==> config.mk <==
export PLATFORM = asap7
export DESIGN_NAME = clk_sel_ctrl
export DESIGN_NICKNAME = d
export VERILOG_FILES = /design/src/rtl/clk_sel_pkg.sv /design/src/rtl/clk_sel_rr_arb.sv /design/src/rtl/clk_sel_ctrl.sv
export SDC_FILE = /design/constraint.sdc
export NUM_CORES = 1
export LEC_CHECK = 0
export BUFFER_PORTS_ARGS = -buffer_cell BUFx2_ASAP7_75t_R
export CAP_MARGIN = 15
export CORE_MARGIN = 3
export CORE_UTILIZATION = 50
export CORNER = TC
export CTS_CLUSTER_SIZE = 14
export DETAILED_ROUTE_END_ITERATION = 7
export PLACE_DENSITY = 0.81
export SLEW_MARGIN = 20
export SYNTH_ARGS = -nofsm -noshare
export SYNTH_HDL_FRONTEND = slang
export SYNTH_SLANG_ARGS = --single-unit
==> constraint.sdc <==
# times in ps, capacitances in fF
create_clock -name i_clk -period 720 [get_ports i_clk]
set_input_delay 72 -clock i_clk [delete_from_list [all_inputs] [get_ports i_clk]]
set_output_delay 72 -clock i_clk [all_outputs]
set_load 0.5 [all_outputs]
==> src/rtl/clk_sel_pkg.sv <==
// Shared types and helpers for the clock-select sequencer.
package clk_sel_pkg;

  // Sequencer phases: waiting for a request, waiting for the mux to settle,
  // acknowledging the requester, and enforcing the dwell gap.
  typedef enum logic [1:0] {
    IDLE   = 2'd0,
    SETTLE = 2'd1,
    ACK    = 2'd2,
    HOLD   = 2'd3
  } clk_sel_state_e;

  // Width of the shared settle/dwell down-counter; it must hold the larger load.
  function automatic int cnt_width(input int settle_cyc, input int min_dwell);
    int max_load;
    max_load = (settle_cyc > min_dwell) ? settle_cyc : min_dwell;
    return $clog2(max_load + 1);
  endfunction

endpackage

==> src/rtl/clk_sel_rr_arb.sv <==
// Combinational round-robin arbiter: searches from ptr+1 upward (wrapping)
// and returns the first active request as both an index and a one-hot vector.
module clk_sel_rr_arb #(
  parameter int NUM_REQ = 4,
  parameter int IDX_W   = $clog2(NUM_REQ)
) (
  input  logic [NUM_REQ-1:0] req,
  input  logic [IDX_W-1:0]   ptr,
  output logic               grant_valid,
  output logic [IDX_W-1:0]   grant_idx,
  output logic [NUM_REQ-1:0] grant_oh
);

  // Candidate index for each search offset (offset gi+1 from the pointer).
  logic [IDX_W-1:0]   cand_idx [NUM_REQ];
  logic [NUM_REQ-1:0] req_rot;

  genvar gi;
  generate
    for (gi = 0; gi < NUM_REQ; gi++) begin : g_cand
      // ptr < NUM_REQ and gi+1 <= NUM_REQ, so one conditional subtract wraps.
      logic [IDX_W:0] cand_sum;
      assign cand_sum      = {1'b0, ptr} + (IDX_W+1)'(gi + 1);
      assign cand_idx[gi]  = (cand_sum >= (IDX_W+1)'(NUM_REQ))
                             ? IDX_W'(cand_sum - (IDX_W+1)'(NUM_REQ))
                             : IDX_W'(cand_sum);
      assign req_rot[gi]   = req[cand_idx[gi]];
    end
  endgenerate

  // Priority pick over the rotated requests: the lowest offset wins.
  always_comb begin
    grant_valid = 1'b0;
    grant_idx   = '0;
    for (int k = NUM_REQ - 1; k >= 0; k--) begin
      if (req_rot[k]) begin
        grant_valid = 1'b1;
        grant_idx   = cand_idx[k];
      end
    end
  end

  generate
    for (gi = 0; gi < NUM_REQ; gi++) begin : g_oh
      assign grant_oh[gi] = grant_valid && (grant_idx == IDX_W'(gi));
    end
  endgenerate

endmodule

==> src/rtl/clk_sel_ctrl.sv <==
// Sequencer/arbiter for the 4:1 glitch-free clock mux: grants one select
// change at a time, waits for the mux synchronisers to settle, acknowledges
// the requester, then enforces a minimum dwell before the next grant.
module clk_sel_ctrl
  import clk_sel_pkg::*;
#(
  parameter int NUM_REQ    = 4,
  parameter int NUM_CLK    = 4,
  parameter int SETTLE_CYC = 16,
  parameter int MIN_DWELL  = 8,
  parameter int RST_SEL    = 0,
  parameter int SEL_W      = $clog2(NUM_CLK),
  parameter int IDX_W      = $clog2(NUM_REQ)
) (
  input  logic                     i_clk,
  input  logic                     i_rst,
  input  logic [NUM_REQ-1:0]       i_req,
  input  logic [NUM_REQ*SEL_W-1:0] i_req_sel,
  output logic [NUM_REQ-1:0]       o_ack,
  output logic [SEL_W-1:0]         o_sel,
  output logic                     o_busy,
  output logic [IDX_W-1:0]         o_owner
);

  localparam int CNT_W = cnt_width(SETTLE_CYC, MIN_DWELL);
  localparam logic [CNT_W-1:0] SETTLE_LOAD = CNT_W'(SETTLE_CYC - 1);
  localparam logic [CNT_W-1:0] DWELL_LOAD  = CNT_W'((MIN_DWELL > 0) ? MIN_DWELL - 1 : 0);
  localparam bit               SEL_POW2    = ((1 << SEL_W) == NUM_CLK);

  // Parameter sanity checks at elaboration.
  generate
    if (SETTLE_CYC < 1) begin : g_bad_settle
      $error("clk_sel_ctrl: SETTLE_CYC must be >= 1");
    end
    if (RST_SEL >= NUM_CLK || RST_SEL < 0) begin : g_bad_rst_sel
      $error("clk_sel_ctrl: RST_SEL must be below NUM_CLK");
    end
    if (NUM_REQ < 2 || NUM_REQ > 8) begin : g_bad_num_req
      $error("clk_sel_ctrl: NUM_REQ must be in 2..8");
    end
    if (NUM_CLK < 2) begin : g_bad_num_clk
      $error("clk_sel_ctrl: NUM_CLK must be >= 2");
    end
    if (MIN_DWELL < 0) begin : g_bad_dwell
      $error("clk_sel_ctrl: MIN_DWELL must be >= 0");
    end
  endgenerate

  clk_sel_state_e     state_reg, state_next;
  logic [CNT_W-1:0]   cnt_reg, cnt_next;
  logic [SEL_W-1:0]   sel_reg, sel_next;
  logic [NUM_REQ-1:0] ack_reg, ack_next;
  logic               busy_reg;
  logic [IDX_W-1:0]   owner_reg, owner_next;
  logic [IDX_W-1:0]   ptr_reg, ptr_next;

  logic               grant_valid;
  logic [IDX_W-1:0]   grant_idx;
  logic [NUM_REQ-1:0] grant_oh;
  logic [SEL_W-1:0]   req_tgt;
  logic               tgt_in_range;
  logic               need_switch;

  clk_sel_rr_arb #(
    .NUM_REQ (NUM_REQ),
    .IDX_W   (IDX_W)
  ) u_arb (
    .req         (i_req),
    .ptr         (ptr_reg),
    .grant_valid (grant_valid),
    .grant_idx   (grant_idx),
    .grant_oh    (grant_oh)
  );

  // Winner's requested select; codes beyond the last mux input are treated
  // as "no change" so the requester is still acknowledged.
  assign req_tgt      = i_req_sel[grant_idx*SEL_W +: SEL_W];
  assign tgt_in_range = SEL_POW2 || ({1'b0, req_tgt} < (SEL_W+1)'(NUM_CLK));
  assign need_switch  = tgt_in_range && (req_tgt != sel_reg);

  // Next-state, counter, select and acknowledge logic.
  always_comb begin
    state_next = state_reg;
    cnt_next   = cnt_reg;
    sel_next   = sel_reg;
    ack_next   = '0;
    owner_next = owner_reg;
    ptr_next   = ptr_reg;
    unique case (state_reg)
      IDLE: begin
        if (grant_valid) begin
          owner_next = grant_idx;
          ptr_next   = grant_idx;
          if (need_switch) begin
            sel_next   = req_tgt;
            cnt_next   = SETTLE_LOAD;
            state_next = SETTLE;
          end else begin
            ack_next   = grant_oh;
            state_next = ACK;
          end
        end
      end
      SETTLE: begin
        if (cnt_reg == '0) begin
          ack_next[owner_reg] = 1'b1;
          state_next          = ACK;
        end else begin
          cnt_next = cnt_reg - 1'b1;
        end
      end
      ACK: begin
        if (MIN_DWELL > 0) begin
          cnt_next   = DWELL_LOAD;
          state_next = HOLD;
        end else begin
          state_next = IDLE;
        end
      end
      HOLD: begin
        if (cnt_reg == '0) begin
          state_next = IDLE;
        end else begin
          cnt_next = cnt_reg - 1'b1;
        end
      end
      default: state_next = IDLE;
    endcase
  end

  // State and output registers; reset aborts any switch in flight.
  always_ff @(posedge i_clk) begin
    if (i_rst) begin
      state_reg <= IDLE;
      cnt_reg   <= '0;
      sel_reg   <= SEL_W'(RST_SEL);
      ack_reg   <= '0;
      busy_reg  <= 1'b0;
      owner_reg <= '0;
      ptr_reg   <= IDX_W'(NUM_REQ - 1);
    end else begin
      state_reg <= state_next;
      cnt_reg   <= cnt_next;
      sel_reg   <= sel_next;
      ack_reg   <= ack_next;
      busy_reg  <= (state_next != IDLE);
      owner_reg <= owner_next;
      ptr_reg   <= ptr_next;
    end
  end

  assign o_ack   = ack_reg;
  assign o_sel   = sel_reg;
  assign o_busy  = busy_reg;
  assign o_owner = owner_reg;

endmodule
# After elaboration in Yosys (flattened, before gate mapping)
# Index checks and enable logic that the tools add are counted.
[totals]
inputBits = 14
mem_bits_rw = 0
elab_cells = 85
out_inout_bits = 9
mem_bits_ro = 0
latch_bits = 0
regBits = 18
memories = 0
[classes]
mul = 0
addsub = 9
div_mod_pow = 0
n_lt_le_gt_ge = 10
bitwise = 0
mux = 35
reduce_logical = 13
n_eq_ne = 10
shifts = 1
[ops]
columns = ["op", "count"]
rows = [
  ["2-bit 2-to-1 mux", 12],
  ["2-bit by 3-bit < comparator with 1-bit output (second input constant)", 5],
  ["5-bit 2-to-1 mux", 3],
  ["5-bit one-hot mux with 3 select lines", 1],
  ["3-bit greater-or-equal comparator (second input constant)", 4],
  ["4-bit 2-to-1 mux", 3],
  ["1-bit 2-to-1 mux", 9],
  ["1-bit binary-select mux with 2-bit select", 4],
  ["2-bit == test (second input constant)", 4],
  ["2-bit one-hot mux with 4 select lines", 1],
  ["4-bit one-hot mux with 2 select lines", 1],
  ["8-bit by 4-bit variable part select with 2-bit output", 1],
  ["2-bit by 1-bit subtractor with 2-bit output (second input constant)", 4],
  ["2-bit by 2-bit adder with 3-bit output (second input constant)", 2],
  ["3-bit AND reduction", 2],
  ["1-bit logical AND", 5],
  ["5-bit zero test", 1],
  ["5-bit by 1-bit subtractor with 5-bit output (second input constant)", 1],
  ["2-bit by 1-bit == test with 1-bit output (second input constant)", 2],
  ["2-bit zero test", 2],
  ["2-bit inequality test (second input constant)", 2],
  ["2-bit by 1-bit adder with 3-bit output (second input constant)", 1],
  ["2-bit by 3-bit adder with 3-bit output (second input constant)", 1],
  ["1-bit demux with 2-bit select", 1],
  ["6 further kinds", 6],
]

# Depth between registers and ports, before layout
# Gate-level depths: netlist of run 1.
[logic_depth]
word_depth = 15
ltp_mapped = 8
mapped_depth_nobuf = 8

# Cells and area by module
# From an unflattened synthesis of run 1, not the netlist that was laid out.
[hier_totals]
cells_unflattened = 145
hier_area_um2 = 17.467
[by_module_without_submodules]
columns = ["module", "seq_area_each_um2", "instances", "cells_each", "area_per_inst_um2"]
rows = [
  ["clk_sel_ctrl", 5.249, 1, 111, 14.186],
  ["clk_sel_rr_arb", 0.000, 1, 34, 3.280],
]

# Worst setup path after synthesis of run 1
# Ideal clock, no wire load.
[synth_timing]
kind = "input -> register"
start = "in i_req[2]"
end = "reg ack_reg[2] (netlist: o_ack[2])"
setup_time_ps = 17.5
setup_slack_ps = 402.1
required_time_ps = 702.5
arrival_time_ps = 300.4
cell_stages = 8
path_buffers = 0
cell_sequence = "OR2x2 OA31x2 OA211x2 AO21x1 XNOR2x1 AO21x2 AND5x1 OA21x2"
[synth_between]
elab_chain_len = 11
[synth_rtl]
columns = ["element", "line", "rtl"]
rows = [
  ["start, declared", "clk_sel_ctrl.sv:17", "input logic [NUM_REQ-1:0] i_req,"],
  ["1-bit binary-select mux with 2-bit select", "clk_sel_rr_arb.sv:27", "assign req_rot[gi] = req[cand_idx[gi]];"],
  ["1-bit 2-to-1 mux (implied by the code)", "clk_sel_rr_arb.sv:27", ""],
  ["2-bit 2-to-1 mux (4 in series)", "clk_sel_rr_arb.sv:36", "if (req_rot[k]) begin"],
  ["8-bit by 4-bit variable part select with 2-bit output or 2-bit == test (tied branches)", "clk_sel_ctrl.sv:77, clk_sel_rr_arb.sv:45", ""],
  ["2-bit inequality test or 1-bit logical AND (tied branches)", "clk_sel_ctrl.sv:79, clk_sel_rr_arb.sv:45", ""],
  ["4-bit 2-to-1 mux", "clk_sel_ctrl.sv:94", "if (need_switch) begin"],
  ["4-bit 2-to-1 mux *", "clk_sel_ctrl.sv:91", "if (grant_valid) begin"],
  ["4-bit one-hot mux with 2 select lines *", "clk_sel_ctrl.sv:89", "unique case (state_reg)"],
  ["end signal, assigned", "clk_sel_ctrl.sv:145", "ack_reg <= ack_next;"],
  ["end, declared", "clk_sel_ctrl.sv:52", "logic [NUM_REQ-1:0] ack_reg, ack_next;"],
]
# Mark *: on every way between the ends. The rest lies on a longest branch, timed or not. The select of a mux whose other input is x is not followed.
# A chain may end at the register's enable or synchronous reset.

# Worst setup path in the final report of run 1
[layout_timing]
start = "reg ptr_reg[0]"
end = "reg ack_reg[2] (netlist: o_ack[2])"
[layout_between]
elab_chain_len = 14
[layout_rtl]
columns = ["element", "line", "rtl"]
rows = [
  ["start, declared", "clk_sel_ctrl.sv:55", "logic [IDX_W-1:0] ptr_reg, ptr_next;"],
  ["start signal, assigned", "clk_sel_ctrl.sv:140", "ptr_reg <= IDX_W'(NUM_REQ - 1);"],
  ["start signal, assigned", "clk_sel_ctrl.sv:148", "ptr_reg <= ptr_next;"],
  ["2-bit by 3-bit adder with 3-bit output", "clk_sel_rr_arb.sv:23", "assign cand_sum = {1'b0, ptr} + (IDX_W+1)'(gi + 1);"],
  ["3-bit greater-or-equal comparator or 2-bit by 1-bit subtractor with 2-bit output (tied branches)", "clk_sel_rr_arb.sv:24, clk_sel_rr_arb.sv:25", ""],
  ["2-bit 2-to-1 mux", "clk_sel_rr_arb.sv:25", "? IDX_W'(cand_sum - (IDX_W+1)'(NUM_REQ))"],
  ["1-bit binary-select mux with 2-bit select", "clk_sel_rr_arb.sv:27", ""],
  ["1-bit 2-to-1 mux (implied by the code)", "clk_sel_rr_arb.sv:27", ""],
  ["2-bit 2-to-1 mux (4 in series)", "clk_sel_rr_arb.sv:36", ""],
  ["8-bit by 4-bit variable part select with 2-bit output or 2-bit == test (tied branches)", "clk_sel_ctrl.sv:77, clk_sel_rr_arb.sv:45", ""],
  ["2-bit inequality test or 1-bit logical AND (tied branches)", "clk_sel_ctrl.sv:79, clk_sel_rr_arb.sv:45", ""],
  ["4-bit 2-to-1 mux", "clk_sel_ctrl.sv:94", ""],
  ["4-bit 2-to-1 mux *", "clk_sel_ctrl.sv:91", ""],
  ["4-bit one-hot mux with 2 select lines *", "clk_sel_ctrl.sv:89", ""],
]
# Marks and branches as above.

==> results of run 1 <==
worst paths after layout:
path | endpoint | slack, ps
max | o_ack[2] | 392
min | o_busy | 47
max reg2reg | o_ack[2] | 392
min reg2reg | cnt_reg[2] | 66
worst max-delay path, stage by stage (launching register included):
cell and delay [ps]:
DFFHQNx1 73, AND2x2 33, OA31x2 29, OA211x2 40, AO21x2 30, XNOR2x1 16
AO21x2 29, AND5x1 43, OA21x2 23
cells in the final DEF, fill, tap and decap left out:
| cell | netlist | routed |
|---|---|---|
| BUFx2 | 1 | 25 |
| DFFHQNx1 | 18 | 18 |
| INVx1 | 16 | 16 |
| AO21x1 | 11 | 11 |
| OA211x2 | 8 | 8 |
| OA21x2 | 8 | 8 |
| AND2x2 | 7 | 7 |
| AND3x1 | 6 | 6 |
| NAND2x1 | 5 | 5 |
| OAI21x1 | 5 | 5 |
| AO21x2 | 5 | 5 |
| NOR2x1 | 5 | 5 |
| AND4x1 | 5 | 5 |
| XNOR2x1 | 4 | 4 |
| AND5x1 | 4 | 4 |
| INVx2 | 3 | 3 |
| OR2x2 | 2 | 2 |
| OR3x1 | 2 | 2 |
| OA31x2 | 2 | 2 |
| AOI21x1 | 2 | 2 |
| XNOR2x2 | 2 | 2 |
| AOI221x1 | 2 | 2 |
| AND2x4 | 1 | 1 |
| AO222x2 | 1 | 1 |
| OR2x4 | 1 | 1 |
| XOR2x2 | 1 | 1 |
| AO32x1 | 1 | 1 |
| BUFx4f | 0 | 1 |
final cells by class:
| class | count | area share, % |
|---|---|---|
| multi-input cells | 90 | 51.9 |
| flip-flops and latches | 18 | 27.4 |
| repair buffers | 22 | 8.36 |
| well taps | 40 | 6.08 |
| inverters | 19 | 4.56 |
| clock buffers | 4 | 1.75 |
per-layer routing:
layer	GRT usage (%)	up-vias	part of all wire (%)	wire, um
M1	-	502	-	-
M2	5.31	626	33	102
M3	5.68	59	49	154
M4	1.72	14	12	38
M5	1.03	0	5.8	18
M6	0	0	0	0
M7	0	-	0	0
kinds of logic after synthesis:
group	synth area share [%]
DFF	32.0
buffers and inverters	7.29
AOI/OAI and AO/OA	31.6
and+or+nand+nor	22.0
xor gates and xnor gates	7.20
where the power goes:
part           internal (mW)  leakage [nW]  switching (mW)
sequential            0.0479          4.05          0.0117
clock                0.00684         0.341         0.00953
combinational         0.0474          10.8          0.0460
total                  0.102          15.2          0.0672
==> impl_metrics.env, run 1 <==
export IMPL_crit_start="ptr_reg[0]"
export IMPL_preCtsSetupSlack_ps=369
export IMPL_finalSetupViolCount=0
export IMPL_synth_ff_type="DFFHQNx1"
export IMPL_r2r_cell_count=8
export IMPL_critical_path_reg2reg_startpoint="ptr_reg[0]"
export IMPL_count_of_buffers_from_port_buffering=22
export IMPL_routed_wire_length_per_instance_um=1.62
export IMPL_fin_setup_tns_ps=0
export IMPL_final_critical_path_setup_slack_ps=392
export IMPL_yosys_cell_types_count=29
export IMPL_antenna_cells=0
export IMPL_area_delta_synth_final_pct=17.0
export IMPL_cts_inserted_buffers=3
export IMPL_fill_cells=166
export IMPL_syn_mean_instance_area_um2=0.126
export IMPL_finalHoldViolations=0
export IMPL_largest_reg_flops=5
export IMPL_wl_um=313
export IMPL_initial_cell_density_of_the_core_pct=53.6
export IMPL_hold_start="i_rst"
export IMPL_tritoncts="built"
export IMPL_worst_setup_path_type="reg -> reg"
export IMPL_fmax_mhz=3050
export IMPL_max_slew_worst_pin_slew_ps=72.1
export IMPL_ys_top_cells_by_count="DFFHQNx1 (18), INVx1 (16), AO21x1 (11)"
export IMPL_routed_via_count=1201
export IMPL_die_area_um2=138
export IMPL_worstPathArrival_ps=363
export IMPL_route_detailed_vias_per_inst=6.22
export IMPL_synthMostInstantiatedCell="DFFHQNx1"
export IMPL_ff_latch_area_um2=5.25
export IMPL_numPlacedInstances=189
export IMPL_drc=0
export IMPL_post_dp_hpwl_um=270
export IMPL_maxSlewHeadroom_pct=77.5
export IMPL_first_iter_violations=14
export IMPL_root_buffer="BUFx2"
export IMPL_synthCells=130
export IMPL_timing_critical_path_from_type="register"
export IMPL_layout_cells_non_filler=193
export IMPL_std_cell_rows=20
export IMPL_synthArstFlopShare_pct=0
export IMPL_design_area_um2=19.2
export IMPL_synth_top_area_share_pct=32.0
export IMPL_netlist_top_cells_area="DFFHQNx1 (32%), AO21x1 (5.9%), OA211x2 (5.7%)"
export IMPL_vias_in_the_first_global_route=1129
export IMPL_clkSinkCount=18
export IMPL_worst_hold_depth=2
export IMPL_firstDrtPassIters=2
export IMPL_grt_max_degree=11
export IMPL_whs_ps=46.9
export IMPL_grt_overflow=0
export IMPL_crit_fanout=6
export IMPL_synth_net_count=144
export IMPL_utilization_pct=62.7
export IMPL_cts_resized_gates=0
export IMPL_path_clk_slew_ps=32
export IMPL_max_clock_path_buffers=2
export IMPL_sort_of_element_at_the_end_of_the_critical_path="register"
export IMPL_drv_slew=0
export IMPL_yosysWarnings=1
export IMPL_maxCapViolCount=0
export IMPL_yosysSeqAreaShare_pct=32.0
export IMPL_power_density_cell_area_nw_per_um2=8830
export IMPL_clock_latency_on_the_worst_skew_pair_ps=46
export IMPL_setup_repair_after_global_routing_missed_its_margin="no"
export IMPL_clock_skew_final_ps=3.60
export IMPL_first_pass_grt_wire_length_um=507
export IMPL_power_uw=169
export IMPL_p_leak_nw=15.2
export IMPL_run_status="finished clean"
export IMPL_synth_cell_area_um2=16.4
export IMPL_cts_repair_timing_setup_buffer_count=0
export IMPL_io_pin_count=23
export IMPL_finalWeightedCongestion=0.497
export IMPL_placeableCoreArea_um2=30.6
export IMPL_clock_tree_htree_level_count=1
export IMPL_fraction_of_layout_cells_with_a_size_suffix_above_1_pct=43.8
export IMPL_final_net_count=168
export IMPL_synth_area_leader_cell="DFFHQNx1"
export IMPL_timing_hold_worst_class="in -> reg"
export IMPL_synth_seq_cells=18
export IMPL_power_ir_vdd_worst_mv=4.30
export IMPL_post_dp_cell_area_um2=18.9
export IMPL_chipWidth_um=11.7
export IMPL_die_height_um=11.7
export IMPL_finalCritPeriodShare_pct=45.5
export IMPL_post_cts_hold_buffer_count=0
export IMPL_critical_path_required_ps=756
export IMPL_minimum_clock_period_ps=328
export IMPL_area_used_by_multi_input_combinational_logic_um2=9.96
export IMPL_gr_usage_all_layers_pct=2.82
export IMPL_detail_route_antenna_nets=0
Note: power is estimated with default switching activity, not from simulation.
==> run 2: changes to the inputs <==
ABC_AREA = 1   (was not set)
PLACE_DENSITY = 0.82   (was 0.81)
clock period = 290 ps   (was 720 ps; I/O delays follow)
==> impl_metrics.env, run 2 <==
export IMPL_synth_net_count=207
export IMPL_first_pass_grt_wire_length_um=756
export IMPL_synth_top_area_share_pct=24.0
export IMPL_grt_max_degree=13
export IMPL_yosys_cell_types_count=28
export IMPL_crit_reg2reg_capture="o_ack[2]"
export IMPL_first_iter_violations=33
export IMPL_detail_route_antenna_nets=0
export IMPL_most_common_layout_cells="BUFx3 (39), INVx1 (28), AOI21x1 (27), BUFx2 (25), OAI21x1 (23)"
export IMPL_wl_um=447
export IMPL_tritoncts="built"
export IMPL_synth_ff_type="DFFHQNx1"
export IMPL_maxCapViolCount=0
export IMPL_chipWidth_um=12.6
export IMPL_die_height_um=12.6
export IMPL_synthCells=193
export IMPL_vias_in_the_first_global_route=1750
export IMPL_r2r_cell_count=13
export IMPL_violations_in_the_final_reports="negative setup slack"
export IMPL_hold_start="i_rst"
export IMPL_root_buffer="BUFx2"
export IMPL_worst_hold_depth=2
export IMPL_drv_slew=0
export IMPL_fmax_mhz=2620
export IMPL_sort_of_element_at_the_end_of_the_critical_path="register"
export IMPL_gr_usage_all_layers_pct=3.49
export IMPL_fraction_of_layout_cells_with_a_size_suffix_above_1_pct=41.2
export IMPL_worstHoldEndpoint="o_busy"
export IMPL_worstPathArrival_ps=414
export IMPL_area_used_by_multi_input_combinational_logic_um2=15.1
export IMPL_grt_overflow=0
export IMPL_maxSlewHeadroom_pct=77.8
export IMPL_design_area_um2=29.8
export IMPL_post_cts_hold_buffer_count=0
export IMPL_netlist_top_cells_area="DFFHQNx1 (24%), AOI21x1 (14%), OAI21x1 (12%)"
export IMPL_synthMostInstantiatedCell="INVx1"
export IMPL_run_status="finished, violations left"
export IMPL_synthArstFlopShare_pct=0
export IMPL_final_common_cell="BUFx3"
export IMPL_finalHoldViolations=0
export IMPL_route_detailed_vias_per_inst=5.88
export IMPL_antenna_cells=0
export IMPL_syn_mean_instance_area_um2=0.113
export IMPL_finalWeightedCongestion=0.535
export IMPL_post_dp_cell_area_um2=28.0
export IMPL_routed_via_count=1799
export IMPL_synth_seq_cells=18
export IMPL_setup_repair_after_global_routing_missed_its_margin="yes"
export IMPL_timing_reg2reg_setup_slack_ps=-92
export IMPL_clock_tree_htree_level_count=1
export IMPL_final_net_count=275
export IMPL_path_clk_slew_ps=33
export IMPL_critical_path_reg2reg_startpoint="ptr_reg[0]"
export IMPL_worst_setup_path_type="reg -> reg"
export IMPL_timing_hold_worst_class="in -> reg"
export IMPL_minimum_clock_period_ps=382
export IMPL_firstDrtPassIters=2
export IMPL_yosysWarnings=1
export IMPL_crit_fanout=6
export IMPL_fill_cells=196
export IMPL_final_critical_path_setup_slack_ps=-92.3
export IMPL_max_clock_path_buffers=2
export IMPL_die_area_um2=159
export IMPL_post_dp_hpwl_um=380
export IMPL_fin_setup_tns_ps=-1252
export IMPL_synth_area_leader_cell="DFFHQNx1"
export IMPL_placeableCoreArea_um2=40.6
export IMPL_ff_latch_area_um2=5.25
export IMPL_area_delta_synth_final_pct=36.2
export IMPL_largest_reg_flops=5
export IMPL_drc=0
export IMPL_finalSetupViolCount=18
export IMPL_finalCritPeriodShare_pct=132
export IMPL_utilization_pct=73.4
export IMPL_clock_skew_final_ps=4.74
export IMPL_clkSinkCount=18
export IMPL_routed_wire_length_per_instance_um=1.46
export IMPL_synth_cell_area_um2=21.9
export IMPL_std_cell_rows=23
export IMPL_clock_latency_on_the_worst_skew_pair_ps=46
export IMPL_initial_cell_density_of_the_core_pct=53.9
export IMPL_yosysSeqAreaShare_pct=24.0
export IMPL_io_pin_count=23
export IMPL_whs_ps=2.62
export IMPL_critical_path_required_ps=322
export IMPL_cts_inserted_buffers=3
export IMPL_max_slew_worst_pin_slew_ps=71.0
export IMPL_timing_critical_path_from_type="register"
export IMPL_ys_top_cells_by_count="INVx1 (29), AOI21x1 (27), OAI21x1 (23)"
export IMPL_count_of_buffers_from_port_buffering=22
## run 2: kinds of logic after synthesis
group | after synthesis | synth area share, %
simple gates | 67 | 29.3
compound gates | 64 | 33.4
buf+inv | 39 | 9.61
flops | 18 | 24.0
xor+xnor | 5 | 3.67
## run 2: final cells by class
class,count,share of cell area (%)
timing repair buffer,69,20.8
clock buffer,4,1.13
multi-input combinational,136,50.7
inverter,33,5.29
sequential,18,17.6
tap,46,4.51
## run 2: stage by stage
| step | cells | worst slack [ps] |
|---|---|---|
| final | 306 | -92.3 |
| after floorplan | 193 | -96.6 |
| after detailed placement | 292 | -105 |
| after global routing | 306 | -105 |
| after global placement | 292 | -99.0 |
| after CTS | 305 | -90.1 |
## run 2: worst max-delay path by stage
stage / startpoint / to / slack [ps] / cells after the start
3_5_place_dp: ptr_reg[0] / cnt_reg[0] / -105 / 14
4_1_cts: ptr_reg[0] / o_busy / -90 / 16
2_1_floorplan: ptr_reg[0] / o_busy / -97 / 13
6_report: ptr_reg[0] / o_ack[2] / -92 / 13
5_1_grt: ptr_reg[0] / o_busy / -105 / 16
3_3_place_gp: ptr_reg[0] / o_busy / -99 / 14
## run 2: what timing repair did
| action | CTS | global route |
|---|---|---|
| setup buffers | 10 | 2 |
| resized for setup | 7 | 1 |
| endpoints found under the setup margin | 18 | 18 |
| pin swaps | 25 | 7 |
## run 2: worst max-delay path: stages (launching register included)
cell      delay, ps
DFFHQNx1         57
BUFx6f           26
BUFx6f           19
AND2x4           20
OAI21x1          20
BUFx3            24
AND3x1           26
OAI21x1          28
AOI21x1          35
INVx2            12
AOI21x1          18
NOR2x2           21
OR4x1            44
AOI21x1          14
## run 2: metal layers
layer | global-route usage [%] | up-vias | wire, um
M5 | 0.698 | 0 | 16
M2 | 7.11 | 954 | 168
M3 | 7.44 | 64 | 226
M4 | 1.54 | 13 | 36
M1 | - | 768 | -
M7 | 0 | - | 0
M6 | 0 | 0 | 0
Power of run 2 is not shown: default switching activity piles up to over one toggle a cycle in this logic, so the estimate is an artifact.
==> run 3: changes to the inputs <==
CORE_UTILIZATION = 37   (was 50)
PLACE_DENSITY = 0.66   (was 0.82)
==> impl_metrics.env, run 3 (synthesized netlist as in run 2, its figures left out) <==
export IMPL_run_status="finished, violations left"
export IMPL_violations_in_the_final_reports="negative setup slack"
export IMPL_post_dp_hpwl_um=387
export IMPL_finalCritPeriodShare_pct=133
export IMPL_worstPathArrival_ps=418
export IMPL_clkSinkCount=18
export IMPL_routed_via_count=1786
export IMPL_fraction_of_layout_cells_with_a_size_suffix_above_1_pct=41.5
export IMPL_drv_slew=0
export IMPL_antenna_cells=0
export IMPL_most_common_layout_cells="BUFx3 (43), INVx1 (28), AOI21x1 (27), BUFx2 (26), OAI21x1 (23)"
export IMPL_minimum_clock_period_ps=386
export IMPL_layout_cells_non_filler=314
export IMPL_post_cts_hold_buffer_count=0
export IMPL_gr_usage_all_layers_pct=2.87
export IMPL_first_iter_violations=12
export IMPL_drc=0
export IMPL_timing_hold_worst_class="in -> reg"
export IMPL_clock_tree_htree_level_count=1
export IMPL_critical_path_required_ps=322
export IMPL_root_buffer="BUFx2"
export IMPL_crit_fanout=6
export IMPL_utilization_pct=53.7
export IMPL_count_of_buffers_from_port_buffering=22
export IMPL_cts_inserted_buffers=3
export IMPL_vias_in_the_first_global_route=1682
export IMPL_finalHoldViolations=0
export IMPL_setup_repair_after_global_routing_missed_its_margin="yes"
export IMPL_routed_wire_length_per_instance_um=1.48
export IMPL_final_common_cell="BUFx3"
export IMPL_grt_max_degree=10
export IMPL_route_detailed_vias_per_inst=5.69
export IMPL_timing_critical_path_from_type="register"
export IMPL_max_slew_worst_pin_slew_ps=65.6
export IMPL_die_height_um=13.7
export IMPL_numPlacedInstances=302
export IMPL_maxCapViolCount=0
export IMPL_std_cell_rows=27
export IMPL_finalWeightedCongestion=0.538
export IMPL_finalSetupViolCount=18
export IMPL_detail_route_antenna_nets=0
export IMPL_initial_cell_density_of_the_core_pct=39.4
export IMPL_chipWidth_um=13.7
export IMPL_die_area_um2=187
export IMPL_max_clock_path_buffers=2
export IMPL_clock_skew_final_ps=3.27
export IMPL_firstDrtPassIters=3
export IMPL_final_critical_path_setup_slack_ps=-96.4
export IMPL_clock_latency_on_the_worst_skew_pair_ps=44
export IMPL_whs_ps=8.11
export IMPL_fmax_mhz=2590
export IMPL_io_pin_count=23
export IMPL_grt_overflow=0
export IMPL_wl_um=464
export IMPL_area_delta_synth_final_pct=36.3
export IMPL_first_pass_grt_wire_length_um=735
export IMPL_sort_of_element_at_the_end_of_the_critical_path="register"
export IMPL_final_net_count=276
export IMPL_tritoncts="built"
export IMPL_largest_reg_flops=5
export IMPL_placeableCoreArea_um2=55.5
export IMPL_path_clk_slew_ps=29
export IMPL_worst_setup_path_type="reg -> reg"
export IMPL_maxSlewHeadroom_pct=79.5
==> run 3: changes by cell type in the layout (fill, tap and decap cells not counted) <==
cell / change
BUFx4f: -1
BUFx6f: -4
BUFx2: +1
NAND2x1: -1
BUFx3: +4
NAND2x2: +1
==> run 3: through the flow <==
step / area, um2 / worst slack, ps / TNS (ps)
after floorplan: 22.2 / -96.6 / -1254
after global placement: 28.3 / -98.3 / -1364
after detailed placement: 28.3 / -98.4 / -1372
after CTS: 29.0 / -96.6 / -1338
after global routing: 29.8 / -112 / -1527
final: 29.8 / -96.4 / -1299
==> run 3: per-layer routing <==
metal  up-vias  wire [um]  global-route usage, %  part of all wire, %
M7           -          0                      0                    0
M6           0          0                      0                    0
M5           0         25                  0.858                  5.4
M4          18         30                   1.13                  6.5
M3          54        224                   5.72                   48
M2         945        183                   6.15                   39
M1         769          -                      -                    -
==> run 3: final timing paths <==
check | from | to | slack (ps) | depth (start not counted)
max | ptr_reg[0] | cnt_reg[1] | -96 | 14
min | i_rst | o_busy | 8 | 2
max reg2reg | ptr_reg[0] | cnt_reg[1] | -96 | 14
min reg2reg | cnt_reg[3] | cnt_reg[3] | 57 | 1
==> run 3: area by class of cell <==
| cell class | count | area, um2 |
|---|---|---|
| inverter | 33 | 1.57 |
| timing repair buffer | 70 | 6.02 |
| clock buffer | 3 | 0.219 |
| fill | 321 | 25.7 |
| sequential | 18 | 5.25 |
| tap | 54 | 1.57 |
| multi-input combinational | 136 | 15.1 |
==> run 3: timing repair <==
action                                  CTS  global route
setup buffers                             5             7
cloned                                    1             0
endpoints found under the setup margin   18            18
endpoints found under the hold margin     0             0
pin swaps                                21            21
resized for setup                         3             6
==> run 3: critical path, cell delays in order (launching register included) <==
cell	delay [ps]
DFFHQNx1	62
BUFx6f	27
XOR2x2	38
OAI21x1	18
NAND2x2	22
BUFx3	22
AOI211x1	29
OAI21x1	24
AOI21x1	23
INVx2	12
AOI21x1	14
NOR2x2	20
OAI21x1	17
AND2x4	28
AOI21x1	13
Power of run 3 is left out for the same reason.
